**src/rtl/mac_ctrl_if.sv**
```systemverilog
// Bus bundle between mac_ctrl, the vector RAMs and the MAC unit.
// master = controller side, slave = RAM/MAC/host side.
interface mac_ctrl_if;
  logic        start;
  logic        abort;
  logic [4:0]  len;
  logic        busy;
  logic        done;
  logic [3:0]  rd_addr;
  logic        rd_en;
  logic [7:0]  rd_data_a;
  logic [7:0]  rd_data_b;
  logic [7:0]  mac_in1;
  logic [7:0]  mac_in2;
  logic        mac_clr;
  logic [25:0] mac_acc;
  logic [25:0] result;

  modport master (
    input  start, abort, len,
    input  rd_data_a, rd_data_b, mac_acc,
    output busy, done, rd_addr, rd_en,
    output mac_in1, mac_in2, mac_clr, result
  );

  modport slave (
    output start, abort, len,
    output rd_data_a, rd_data_b, mac_acc,
    input  busy, done, rd_addr, rd_en,
    input  mac_in1, mac_in2, mac_clr, result
  );
endinterface

```
**src/rtl/mac_ctrl.sv**
```systemverilog
// Dot-product sequencer: streams vector RAM reads into an external MAC.
// Define MAC_CTRL_RELU_EN to clamp negative captured results to zero.
module mac_ctrl (
  input  logic       clk,
  input  logic       rst_n,
  mac_ctrl_if.master bus
);
  typedef enum logic [1:0] {
    IDLE,
    RUN,
    DRAIN,
    CAPT
  } state_t;

  state_t      state;
  logic [3:0]  last;
  logic        zlen;
  logic [25:0] capt;

  assign bus.mac_in1 = bus.rd_data_a;
  assign bus.mac_in2 = bus.rd_data_b;
  assign bus.busy    = (state != IDLE);

`ifdef MAC_CTRL_RELU_EN
  assign capt = bus.mac_acc[25] ? '0 : bus.mac_acc;
`else
  assign capt = bus.mac_acc;
`endif

  // done rises together with the new result value
  always_ff @(posedge clk or negedge rst_n) begin
    if (!rst_n) begin
      state       <= IDLE;
      last        <= '0;
      zlen        <= 1'b0;
      bus.rd_addr <= '0;
      bus.rd_en   <= 1'b0;
      bus.mac_clr <= 1'b0;
      bus.done    <= 1'b0;
      bus.result  <= '0;
    end else begin
      bus.done    <= 1'b0;
      bus.mac_clr <= bus.rd_en;
      unique case (state)
        IDLE: begin
          if (bus.start && !bus.abort) begin
            if (bus.len == 5'd0) begin
              state      <= CAPT;
              zlen       <= 1'b1;
              bus.result <= '0;
              bus.done   <= 1'b1;
            end else begin
              state       <= RUN;
              zlen        <= 1'b0;
              bus.rd_addr <= '0;
              bus.rd_en   <= 1'b1;
              last        <= bus.len[4] ? 4'hf
                                        : bus.len[3:0] - 4'd1;
            end
          end
        end
        RUN: begin
          if (bus.abort) begin
            state       <= IDLE;
            bus.rd_en   <= 1'b0;
            bus.mac_clr <= 1'b0;
          end else if (bus.rd_addr == last) begin
            state     <= DRAIN;
            bus.rd_en <= 1'b0;
          end else begin
            bus.rd_addr <= bus.rd_addr + 4'd1;
          end
        end
        DRAIN: begin
          if (bus.abort) begin
            state       <= IDLE;
            bus.mac_clr <= 1'b0;
          end else begin
            state <= CAPT;
          end
        end
        CAPT: begin
          state <= IDLE;
          if (!zlen) begin
            bus.result <= capt;
            bus.done   <= 1'b1;
          end
        end
        default: state <= IDLE;
      endcase
    end
  end
endmodule

```
**src/flat_wrapper.sv**
```systemverilog
// flat-port wrapper written by rule: the top's interface ports become plain ports
module mac_ctrl_flat 
  (clk, rst_n, bus_start, bus_abort, bus_len, bus_rd_data_a, bus_rd_data_b, bus_mac_acc, bus_busy, bus_done, bus_rd_addr, bus_rd_en, bus_mac_in1, bus_mac_in2, bus_mac_clr, bus_result);
  mac_ctrl_if bus_i ();
  input  logic clk;
  input  logic rst_n;
  input wire logic [$bits(bus_i.start)-1:0] bus_start;
  input wire logic [$bits(bus_i.abort)-1:0] bus_abort;
  input wire logic [$bits(bus_i.len)-1:0] bus_len;
  input wire logic [$bits(bus_i.rd_data_a)-1:0] bus_rd_data_a;
  input wire logic [$bits(bus_i.rd_data_b)-1:0] bus_rd_data_b;
  input wire logic [$bits(bus_i.mac_acc)-1:0] bus_mac_acc;
  output wire logic [$bits(bus_i.busy)-1:0] bus_busy;
  output wire logic [$bits(bus_i.done)-1:0] bus_done;
  output wire logic [$bits(bus_i.rd_addr)-1:0] bus_rd_addr;
  output wire logic [$bits(bus_i.rd_en)-1:0] bus_rd_en;
  output wire logic [$bits(bus_i.mac_in1)-1:0] bus_mac_in1;
  output wire logic [$bits(bus_i.mac_in2)-1:0] bus_mac_in2;
  output wire logic [$bits(bus_i.mac_clr)-1:0] bus_mac_clr;
  output wire logic [$bits(bus_i.result)-1:0] bus_result;
  assign bus_i.start = bus_start;
  assign bus_i.abort = bus_abort;
  assign bus_i.len = bus_len;
  assign bus_i.rd_data_a = bus_rd_data_a;
  assign bus_i.rd_data_b = bus_rd_data_b;
  assign bus_i.mac_acc = bus_mac_acc;
  assign bus_busy = bus_i.busy;
  assign bus_done = bus_i.done;
  assign bus_rd_addr = bus_i.rd_addr;
  assign bus_rd_en = bus_i.rd_en;
  assign bus_mac_in1 = bus_i.mac_in1;
  assign bus_mac_in2 = bus_i.mac_in2;
  assign bus_mac_clr = bus_i.mac_clr;
  assign bus_result = bus_i.result;
  mac_ctrl u_core (.clk(clk), .rst_n(rst_n), .bus(bus_i));
endmodule
```
**config.mk**
```make
export PLATFORM = ihp-sg13g2
export DESIGN_NAME = mac_ctrl_flat
export DESIGN_NICKNAME = d
export VERILOG_FILES = /design/src/rtl/mac_ctrl_if.sv /design/src/rtl/mac_ctrl.sv /design/src/flat_wrapper.sv
export SDC_FILE = /design/constraint.sdc
export NUM_CORES = 1
export LEC_CHECK = 0
export BUFFER_PORTS_ARGS = -buffer_cell sg13g2_buf_2
export CELL_PAD_IN_SITES_DETAIL_PLACEMENT = 1
export CELL_PAD_IN_SITES_GLOBAL_PLACEMENT = 2
export CORE_ASPECT_RATIO = 1.25
export CORE_MARGIN = 18
export CORE_UTILIZATION = 31
export DETAILED_ROUTE_END_ITERATION = 10
export PLACE_DENSITY = 0.79
export SETUP_SLACK_MARGIN = 0.2
export SYNTH_ARGS = -nofsm -noshare
export SYNTH_HDL_FRONTEND = slang
export SYNTH_SLANG_ARGS = --single-unit
```
**constraint.sdc**
```tcl
create_clock -name clk -period 1.2 [get_ports clk]
set_input_delay 0.24 -clock clk [delete_from_list [all_inputs] [get_ports clk]]
set_output_delay 0.24 -clock clk [all_outputs]
set_load 0.05 [all_outputs]
```
==> flow_metrics.env, run 1 <==
export IMPL_status="completed"
export IMPL_ys_seq_area_share_pct=51.73
export IMPL_hold_viol=0
export IMPL_grt_pass1_wl_microns=11710
export IMPL_synth_area_top_cells="dfrbpq_1 52%, mux2_1 11%, and2_1 6.7%"
export IMPL_rr_startpoint="u_core.state[1]$_DFFE_PN0P_"
export IMPL_arrival_ps=1140
export IMPL_nNetsFinal=334
export IMPL_clockBufferDepth=2
export IMPL_grt_pass1_vias=1738
export IMPL_dp_cells=266
export IMPL_reg2reg_depth=6
export IMPL_synth_nets=244
export IMPL_synth_area_sq_um=3788
export IMPL_rsz0062_at_grt="true"
export IMPL_maxCapViolations=0
export IMPL_peakVddDrop_v=0.006473
export IMPL_final_cells=288
export IMPL_slew_headroom_pct=90.85
export IMPL_drv_fanout=0
export IMPL_synth_largest_area_cell="dfrbpq_1"
export IMPL_clock_latency_ps=230
export IMPL_num_rows=32
export IMPL_cts_htree_levels=3
export IMPL_antenna_cells=0
export IMPL_post_route_min_period_ps=1024
export IMPL_dp_final_hpwl_microns=6038
export IMPL_synth_common_cells="40 x dfrbpq_1, 28 x and2_1, 23 x mux2_1"
export IMPL_drc=0
export IMPL_dr_pass1_iters=4
export IMPL_fin_worst_skew_ps=3.672
export IMPL_area_growth_pct=24.28
export IMPL_end_kind="register"
export IMPL_die_h_microns=159.6
export IMPL_clk_pin_slew_ps=50
export IMPL_r2r_end="u_core.bus.result[13]$_DFFE_PN0P_"
export IMPL_port_buffers=68
export IMPL_synth_ff_latch_count=40
export IMPL_final_util_pct=39.56
export IMPL_whs_ps=166.6
export IMPL_grt_ovfl_total=0
export IMPL_totalWireLength_microns=7638
export IMPL_fin_crit_sh_pct=85.32
export IMPL_drt_initial_drc_count=61
export IMPL_clock_sinks=40
export IMPL_startpoint_type="register"
export IMPL_core_area_sq_um=11900
export IMPL_drt_wirelength_per_cell_microns=26.52
export IMPL_ant_nets=0
export IMPL_power_leakage_nw=454.5
export IMPL_critPathRequiredTime_ps=1320
export IMPL_whs_path_depth=2
export IMPL_cts_tree="built"
export IMPL_yosysWarnings=1
export IMPL_cts_buffers=9
export IMPL_tightest_slew_ps=229.3
export IMPL_antenna_found_initial=0
export IMPL_num_io_pins=101
export IMPL_grt_max_degree=9
export IMPL_finalInstanceArea_sq_um=4708
export IMPL_grtUsageTotal_pct=4.989
export IMPL_drive_gt1_share_pct=37.85
export IMPL_fmax_ghz=0.9767
export IMPL_postPlaceCellArea_sq_um=4405
export IMPL_synth_top_cell_area_share_pct=51.73
export IMPL_min_from="bus_abort"
export IMPL_start_util_pct=31.83
export IMPL_place_gp_congestion=0.4838
export IMPL_slew_violations=0
export IMPL_synth_cells=193
export IMPL_synth_cell_type_count=30
export IMPL_power_density_nw_per_um2=812.2
export IMPL_synth_most_common_cell="dfrbpq_1"
export IMPL_crit_type="reg -> reg"
export IMPL_avgSynthCellArea_sq_um=19.63
export IMPL_via_per_inst=5.319
export IMPL_hold_end="u_core.bus.mac_clr$_DFF_PN0_"
export IMPL_cts_root_buf="buf_4"
export IMPL_nWellTaps=0
export IMPL_r2r_setup_slack_ps=180
export IMPL_synthFlopType="dfrbpq_1"
export IMPL_die_area_sq_um=21530
export IMPL_via_count=1532
export IMPL_finalSetupViolCount=0
export IMPL_die_x_microns=134.9
export IMPL_critPathMaxFanout=8
export IMPL_worst_hold_path_type="in -> reg"
[cells by family (layout without fill, tap and decap cells)]
logic type | count (synthesis) | in the layout | share of synthesized area, %
XOR/XNOR | 6 | 6 | 2.299
flip-flops | 40 | 40 | 51.73
AO/OA/AOI/OAI | 17 | 17 | 4.644
AND/OR/NAND/NOR | 68 | 68 | 17.19
multiplexers | 30 | 30 | 14.70
buffers and inverters | 32 | 127 | 9.435
[repair_timing]
action | in CTS | in global routing
setup endpoints to repair | 31 | 32
hold buffers | 0 | 0
pin swaps | 2 | 1
gates resized for setup | 6 | 14
setup buffers | 2 | 4
[per-stage QoR]
| stage | setup slack [ps] | TNS, ps | power [W] |
|---|---|---|---|
| after floorplan | 70.41 | 0 | 0.002922 |
| after global placement | -59.57 | -1019 | 0.003142 |
| after detailed placement | -82.70 | -1435 | 0.003156 |
| after CTS | 154.7 | 0 | 0.003819 |
| after global routing | 98.20 | 0 | 0.003996 |
| final | 176.1 | 0 | 0.003824 |
[placed cells by master (no fill, tap or decap), types with 2 or more instances in the layout]
cell type / synthesis / routed
a22oi_1: 2 / 2
buf_16: 3 / 2
dfrbpq_1: 40 / 34
buf_1: 20 / 30
a21oi_1: 3 / 3
mux2_2: 7 / 7
dfrbpq_2: 0 / 6
nand3b_1: 3 / 3
xor2_1: 2 / 2
xnor2_1: 4 / 4
buf_8: 1 / 4
nand3_1: 5 / 5
nor2_2: 1 / 2
mux2_1: 23 / 23
buf_4: 1 / 9
nor2_1: 5 / 4
nand4_1: 2 / 2
inv_1: 7 / 6
nor2b_1: 4 / 3
and2_1: 28 / 28
buf_2: 0 / 75
a21o_1: 2 / 2
nand2_1: 3 / 3
nand2b_1: 11 / 10
a221oi_1: 2 / 2
o21ai_1: 8 / 8
[worst max path at each step]
| stage | depth (start not counted) | start | endpoint | slack (ps) |
|---|---|---|---|---|
| floorplan | 6 | bus_len[1] | u_core.bus.result[0]$_DFFE_PN0P_ | 70 |
| global placement | 6 | bus_len[1] | u_core.bus.result[12]$_DFFE_PN0P_ | -60 |
| detailed placement | 6 | bus_len[1] | u_core.bus.result[11]$_DFFE_PN0P_ | -80 |
| CTS | 6 | u_core.state[0]$_DFFE_PN0P_ | u_core.bus.result[21]$_DFFE_PN0P_ | 150 |
| global route | 6 | u_core.state[1]$_DFFE_PN0P_ | u_core.bus.result[15]$_DFFE_PN0P_ | 100 |
| finish | 6 | u_core.state[1]$_DFFE_PN0P_ | u_core.bus.result[13]$_DFFE_PN0P_ | 180 |
[state kept, by name, indices dropped and copies added (netlist names)]
| signal | flops |
|---|---|
| u_core.last | 4 |
| u_core.bus.mac_clr | 1 |
| u_core.bus.rd_en | 1 |
| u_core.bus.done | 1 |
| u_core.bus.rd_addr | 4 |
| u_core.zlen | 1 |
| u_core.bus.result | 26 |
| u_core.state | 2 |
[final cells by class]
class / instances / area, sq um
multi-input cells: 121 / 1484
inverters: 7 / 39.92
fillers: 825 / 7194
flip-flops and latches: 40 / 1970
repair buffers: 104 / 1032
clock buffers: 16 / 181.4
[metal layers]
layer | vias up | global-route usage [%] | wire length (microns)
Metal1 | 857 | - | -
Metal2 | 669 | 12.79 | 4316
Metal3 | 6 | 7.673 | 3299
Metal4 | 0 | 0 | 23
Metal5 | - | 0 | 0
[critical path, stage by stage, from the launching register on]
cell and delay, ps:
dfrbpq_2 210, and2_1 100, nand2b_1 70, a22oi_1 150
buf_2 120, buf_8 80, mux2_2 170
[power by group]
group | switching, W | internal [W]
logic | 0.000536 | 0.000421
registers | 0.000113 | 0.00209
clock network | 0.000319 | 0.000340
total | 0.000968 | 0.00286
No activity file was read; power rests on OpenSTA's default activity.
==> run 2: changes to the inputs <==
Settings changed: CORE_MARGIN 18 to not set.
==> run 2 against run 1 <==
Against the previous run:
- die area is 1.4% lower
- critical path depth up 1
- first-iteration DRC count up 39%
- utilization decreased by 0.23 points
==> flow_metrics.env, run 2 (synthesized netlist as in run 1, its figures left out) <==
export IMPL_status="completed"
export IMPL_die_h_microns=158.6
export IMPL_maxCapViolations=0
export IMPL_hold_viol=0
export IMPL_startpoint_type="register"
export IMPL_grt_max_degree=9
export IMPL_clk_pin_slew_ps=50
export IMPL_crit_path_frequent_cell="buf_2"
export IMPL_grt_ovfl_total=0
export IMPL_tightest_slew_ps=230.8
export IMPL_finalSetupViolCount=0
export IMPL_hold_end="u_core.state[0]$_DFFE_PN0P_"
export IMPL_power_leakage_nw=453.1
export IMPL_arrival_ps=1120
export IMPL_dp_final_hpwl_microns=6143
export IMPL_min_from="bus_abort"
export IMPL_switching_share_pct=25.29
export IMPL_num_rows=32
export IMPL_critPathRequiredTime_ps=1310
export IMPL_whs_path_depth=2
export IMPL_drv_fanout=0
export IMPL_cts_htree_levels=3
export IMPL_p_sw_w=0.0009628
export IMPL_r2r_end="u_core.bus.result[6]$_DFFE_PN0P_"
export IMPL_grtUsageTotal_pct=5.185
export IMPL_cts_tree="built"
export IMPL_end_kind="register"
export IMPL_port_buffers=68
export IMPL_critPathMaxFanout=5
export IMPL_totalWireLength_microns=7639
export IMPL_via_count=1521
export IMPL_core_area_sq_um=11900
export IMPL_drc=0
export IMPL_clkPwrFrac_pct=17.2
export IMPL_drt_initial_drc_count=85
export IMPL_largest_reg_flops=26
export IMPL_fmax_ghz=0.9899
export IMPL_fin_worst_skew_ps=5.725
export IMPL_clock_sinks=40
export IMPL_nWellTaps=0
export IMPL_path_cells="and2_2 > nand2b_1 > a22oi_1 > buf_2 > buf_8 > buf_2 > mux2_1"
export IMPL_power_total_w=0.003808
export IMPL_r2r_setup_slack_ps=190
export IMPL_drt_wirelength_per_cell_microns=26.62
export IMPL_drive_gt1_share_pct=36.93
export IMPL_clockBufferDepth=2
export IMPL_clock_latency_ps=230
export IMPL_antenna_found_initial=0
export IMPL_die_area_sq_um=21230
export IMPL_cts_root_buf="buf_4"
export IMPL_p_comb_share_pct=24.9
export IMPL_cts_hold_repair_buffers=0
export IMPL_ant_nets=0
export IMPL_most_common_layout_cells="72 x buf_2, 34 x dfrbpq_1, 33 x buf_1, 27 x and2_1, 23 x mux2_1"
export IMPL_dr_pass1_iters=3
export IMPL_peakVddDrop_v=0.007427
export IMPL_rr_startpoint="u_core.state[1]$_DFFE_PN0P_"
export IMPL_top_register="u_core.bus.result"
export IMPL_start_util_pct=31.83
export IMPL_whs_ps=180.6
export IMPL_place_gp_congestion=0.4762
export IMPL_cts_buffers=9
export IMPL_top_regs="u_core.bus.result x26, u_core.bus.rd_addr x4, u_core.last x4"
export IMPL_layout_cells_most_common="buf_2"
export IMPL_final_util_pct=39.33
export IMPL_slowest_stage="dfrbpq_2"
export IMPL_die_x_microns=133.9
export IMPL_reg2reg_depth=7
export IMPL_p_seq_share_pct=57.9
export IMPL_slew_violations=0
export IMPL_worst_hold_path_type="in -> reg"
export IMPL_num_io_pins=101
export IMPL_rsz0062_at_grt="true"
export IMPL_fin_crit_sh_pct=84.18
export IMPL_area_growth_pct=23.56
export IMPL_antenna_cells=0
export IMPL_grt_pass1_wl_microns=11970
export IMPL_via_per_inst=5.300
export IMPL_nNetsFinal=333
export IMPL_slowest_delay_ps=200
export IMPL_power_density_nw_per_um2=813.4
export IMPL_post_route_min_period_ps=1010
export IMPL_p_int_w=0.002844
export IMPL_crit_type="reg -> reg"
export IMPL_grt_pass1_vias=1742
export IMPL_slew_headroom_pct=90.80
run 2: cell types whose count changed in the layout (fill, tap and decap cells not counted):
cell	delta
buf_8	-1
and2_1	-1
buf_1	+3
and2_2	+1
buf_2	-3
run 2: repair_timing:
action | 4_1_cts | 5_1_grt
hold endpoints to repair | 0 | 0
setup buffers | 7 | 0
resized for setup | 8 | 7
setup endpoints to repair | 30 | 31
pin swaps | 4 | 0
run 2: worst max path at each step:
stage	start	slack [ps]	cells past startpoint	end
detailed placement	bus_len[1]	-90	6	u_core.bus.result[13]$_DFFE_PN0P_
CTS	u_core.state[0]$_DFFE_PN0P_	190	7	u_core.bus.result[0]$_DFFE_PN0P_
floorplan	bus_len[1]	70	6	u_core.bus.result[0]$_DFFE_PN0P_
global route	u_core.state[0]$_DFFE_PN0P_	130	7	u_core.bus.result[6]$_DFFE_PN0P_
global placement	bus_len[1]	-50	6	u_core.bus.result[12]$_DFFE_PN0P_
finish	u_core.state[1]$_DFFE_PN0P_	190	7	u_core.bus.result[6]$_DFFE_PN0P_
run 2: power by group through the flow:
stage                     clock network [W]  logic [W]  registers, W
after floorplan                           0   0.000462       0.00246
after global placement                    0   0.000894       0.00223
after detailed placement                  0   0.000907       0.00223
after CTS                          0.000674   0.000944       0.00221
after global routing               0.000738    0.00102       0.00223
final                              0.000656   0.000947       0.00221
run 2: area by class of cell:
class	instances	area, sq um
clock buffer	16	181.4
fill	842	7221
inverter	7	39.92
multi-input combinational	121	1486
sequential	40	1970
timing repair buffer	103	1003
run 2: worst max-delay path: cells and delay by family, from the launching register on:
kind / cells / cell delay, ps
flops: 1 / 200
mux: 1 / 160
simple gates: 2 / 160
compound gates: 1 / 80
buf+inv: 3 / 290
run 2: routing by layer:
| layer | global-route usage, % | up-vias | wire length [microns] | share of wire, % |
|---|---|---|---|---|
| Metal1 | - | 853 | - | - |
| Metal3 | 7.801 | 0 | 3324 | 44 |
| Metal2 | 13.49 | 668 | 4314 | 56 |
| Metal4 | 0.02139 | 0 | 0 | 0 |
| Metal5 | 0 | - | 0 | 0 |
run 2: through the flow:
| stage | cell area, sq um | std cells | TNS (ps) | setup slack, ps |
|---|---|---|---|---|
| floorplan | 3796 | 193 | 0 | 70.41 |
| global placement | 4347 | 264 | -816.5 | -48.37 |
| detailed placement | 4347 | 264 | -1289 | -85.64 |
| CTS | 4652 | 287 | 0 | 192.1 |
| global route | 4681 | 287 | 0 | 125.6 |
| finish | 4681 | 287 | 0 | 189.8 |
==> run 3: changes to the inputs <==
Settings changed: CORE_UTILIZATION 31 to 28, PLACE_DENSITY 0.79 to 0.75.
Clock period 1.2 ns to 0.9 ns, I/O delays scaled along.
==> run 3 against run 2 <==
Against the previous run:
- the flow now finishes with violations (setup timing)
- critical path type unchanged
- die area increased by 8.1%
- via count increased by 17%
- clock-buffer cell count unchanged
- highest routed layer is now Metal4
- flip-flop and latch count unchanged
==> flow_metrics.env, run 3 (synthesized netlist as in run 1, its figures left out) <==
export IMPL_maxCapViolations=0
export IMPL_grt_ovfl_total=0
export IMPL_power_density_nw_per_um2=1006
export IMPL_nNetsFinal=389
export IMPL_setup_ws_ps=-95.38
export IMPL_die_x_microns=139.0
export IMPL_via_count=1778
export IMPL_layout_cells_most_common="buf_1"
export IMPL_nWellTaps=0
export IMPL_metal3_length_microns=3702
export IMPL_clockBufferDepth=2
export IMPL_p_seq_share_pct=50.6
export IMPL_switching_share_pct=24.74
export IMPL_crit_type="reg -> reg"
export IMPL_cts_htree_levels=3
export IMPL_setup_tns_ps=-2571
export IMPL_via_per_inst=5.184
export IMPL_p_sw_w=0.001450
export IMPL_area_growth_pct=53.74
export IMPL_drt_wirelength_per_cell_microns=25.95
export IMPL_rsz0062_at_grt="true"
export IMPL_critPathMaxFanout=5
export IMPL_finalSetupViolCount=37
export IMPL_cts_root_buf="buf_4"
export IMPL_core_area_sq_um=13330
export IMPL_drc=0
export IMPL_die_area_sq_um=22950
export IMPL_drv_fanout=0
export IMPL_grtUsageTotal_pct=5.629
export IMPL_dp_cells=288
export IMPL_place_gp_congestion=0.4759
export IMPL_clock_sinks=40
export IMPL_fin_crit_sh_pct=110.6
export IMPL_drive_gt1_share_pct=45.19
export IMPL_cts_tree="built"
export IMPL_most_common_layout_cells="71 x buf_1, 47 x buf_2, 44 x buf_8, 35 x dfrbpq_2, 28 x and2_1"
export IMPL_worst_hold_path_type="in -> async"
export IMPL_p_int_w=0.004409
export IMPL_slew_headroom_pct=91.46
export IMPL_dp_final_hpwl_microns=6570
export IMPL_num_rows=34
export IMPL_violations="setup timing"
export IMPL_grt_pass1_vias=1988
export IMPL_slew_violations=0
export IMPL_totalWireLength_microns=8901
export IMPL_p_comb_share_pct=34.3
export IMPL_clock_latency_ps=230
export IMPL_hold_viol=0
export IMPL_dr_pass1_iters=4
export IMPL_num_io_pins=101
export IMPL_end_kind="register"
export IMPL_dp_slack_ps=-265.3
export IMPL_die_h_microns=165.1
export IMPL_tightest_slew_ps=214.1
export IMPL_drt_metal2_wl_microns=5148
export IMPL_cts_hold_repair_buffers=0
export IMPL_finalInstanceArea_sq_um=5824
export IMPL_critPathRequiredTime_ps=1010
export IMPL_antenna_found_initial=0
export IMPL_cts_buffers=9
export IMPL_final_cells=343
export IMPL_status="complete, but fails checks"
export IMPL_largest_reg_flops=26
export IMPL_power_leakage_nw=495.6
export IMPL_start_util_pct=28.43
export IMPL_grt_max_degree=9
export IMPL_post_route_min_period_ps=995.4
export IMPL_drt_initial_drc_count=69
export IMPL_clkPwrFrac_pct=15.1
export IMPL_postPlaceCellArea_sq_um=4630
export IMPL_startpoint_type="register"
export IMPL_grt_pass1_wl_microns=13900
export IMPL_top_register="u_core.bus.result"
export IMPL_top_regs="u_core.bus.result x26, u_core.bus.rd_addr x4, u_core.last x4"
export IMPL_clk_pin_slew_ps=40
export IMPL_ant_nets=0
export IMPL_wl_metal4_microns=50
export IMPL_peakVddDrop_v=0.007963
export IMPL_fin_worst_skew_ps=3.336
export IMPL_antenna_cells=0
export IMPL_port_buffers=68
export IMPL_arrival_ps=1110
export IMPL_fmax_ghz=1.005
run 3: critical path, cell delays in order, from the launching register on:
cell and delay, ps:
dfrbpq_2 200, nor2_2 70, nand3_1 110, a22oi_1 130, buf_8 120, buf_8 80, mux2_1 160
run 3: power by group through the flow:
stage          combinational (W)  sequential, W  clock [W]
6_report                 0.00201        0.00297   0.000884
3_3_place_gp             0.00138        0.00293          0
2_1_floorplan           0.000619        0.00328          0
4_1_cts                  0.00199        0.00296   0.000903
3_5_place_dp             0.00140        0.00293          0
5_1_grt                  0.00215        0.00299   0.000976
run 3: worst paths after layout:
path | from | end | slack, ps | cells after the start
worst min register to register | u_core.zlen$_DFFE_PN0P_ | u_core.zlen$_DFFE_PN0P_ | 290 | 2
worst max-delay path | u_core.state[0]$_DFFE_PN0P_ | u_core.bus.result[17]$_DFFE_PN0P_ | -100 | 6
max in group asynchronous | rst_n | u_core.bus.result[14]$_DFFE_PN0P_ | 440 | 2
worst min-delay path | rst_n | u_core.bus.result[19]$_DFFE_PN0P_ | 180 | 1
min in group clk | bus_abort | u_core.bus.mac_clr$_DFF_PN0_ | 180 | 3
worst max register to register | u_core.state[0]$_DFFE_PN0P_ | u_core.bus.result[17]$_DFFE_PN0P_ | -100 | 6
run 3: layout make-up:
type,count,area [sq um]
Clock buffer,16,181.4
Inverter,7,41.73
Sequential cell,40,2023
Timing Repair Buffer,159,2079
Fill cell,895,7501
Multi-Input combinational cell,121,1499
run 3: metrics by stage:
step,utilization [%],hold WS [ps],power [W]
floorplan,-,235.7,0.003900
global placement,34.75,272.4,0.004308
detailed placement,34.75,277.5,0.004333
CTS,42.99,167.6,0.005856
global route,43.71,163.3,0.006119
finish,43.71,177.2,0.005859
run 3: layer usage:
metal | track usage, % | vias up | share of wire (%)
Metal1 | - | 970 | -
Metal2 | 15.04 | 800 | 58
Metal3 | 8.369 | 8 | 42
Metal4 | 0.04189 | 0 | 0.56
Metal5 | 0 | - | 0
run 3: what timing repair did:
action                     4_1_cts  5_1_grt
setup endpoints to repair       74       74
setup buffers                   30        9
resized for setup              115        9
pin swaps                       10        3
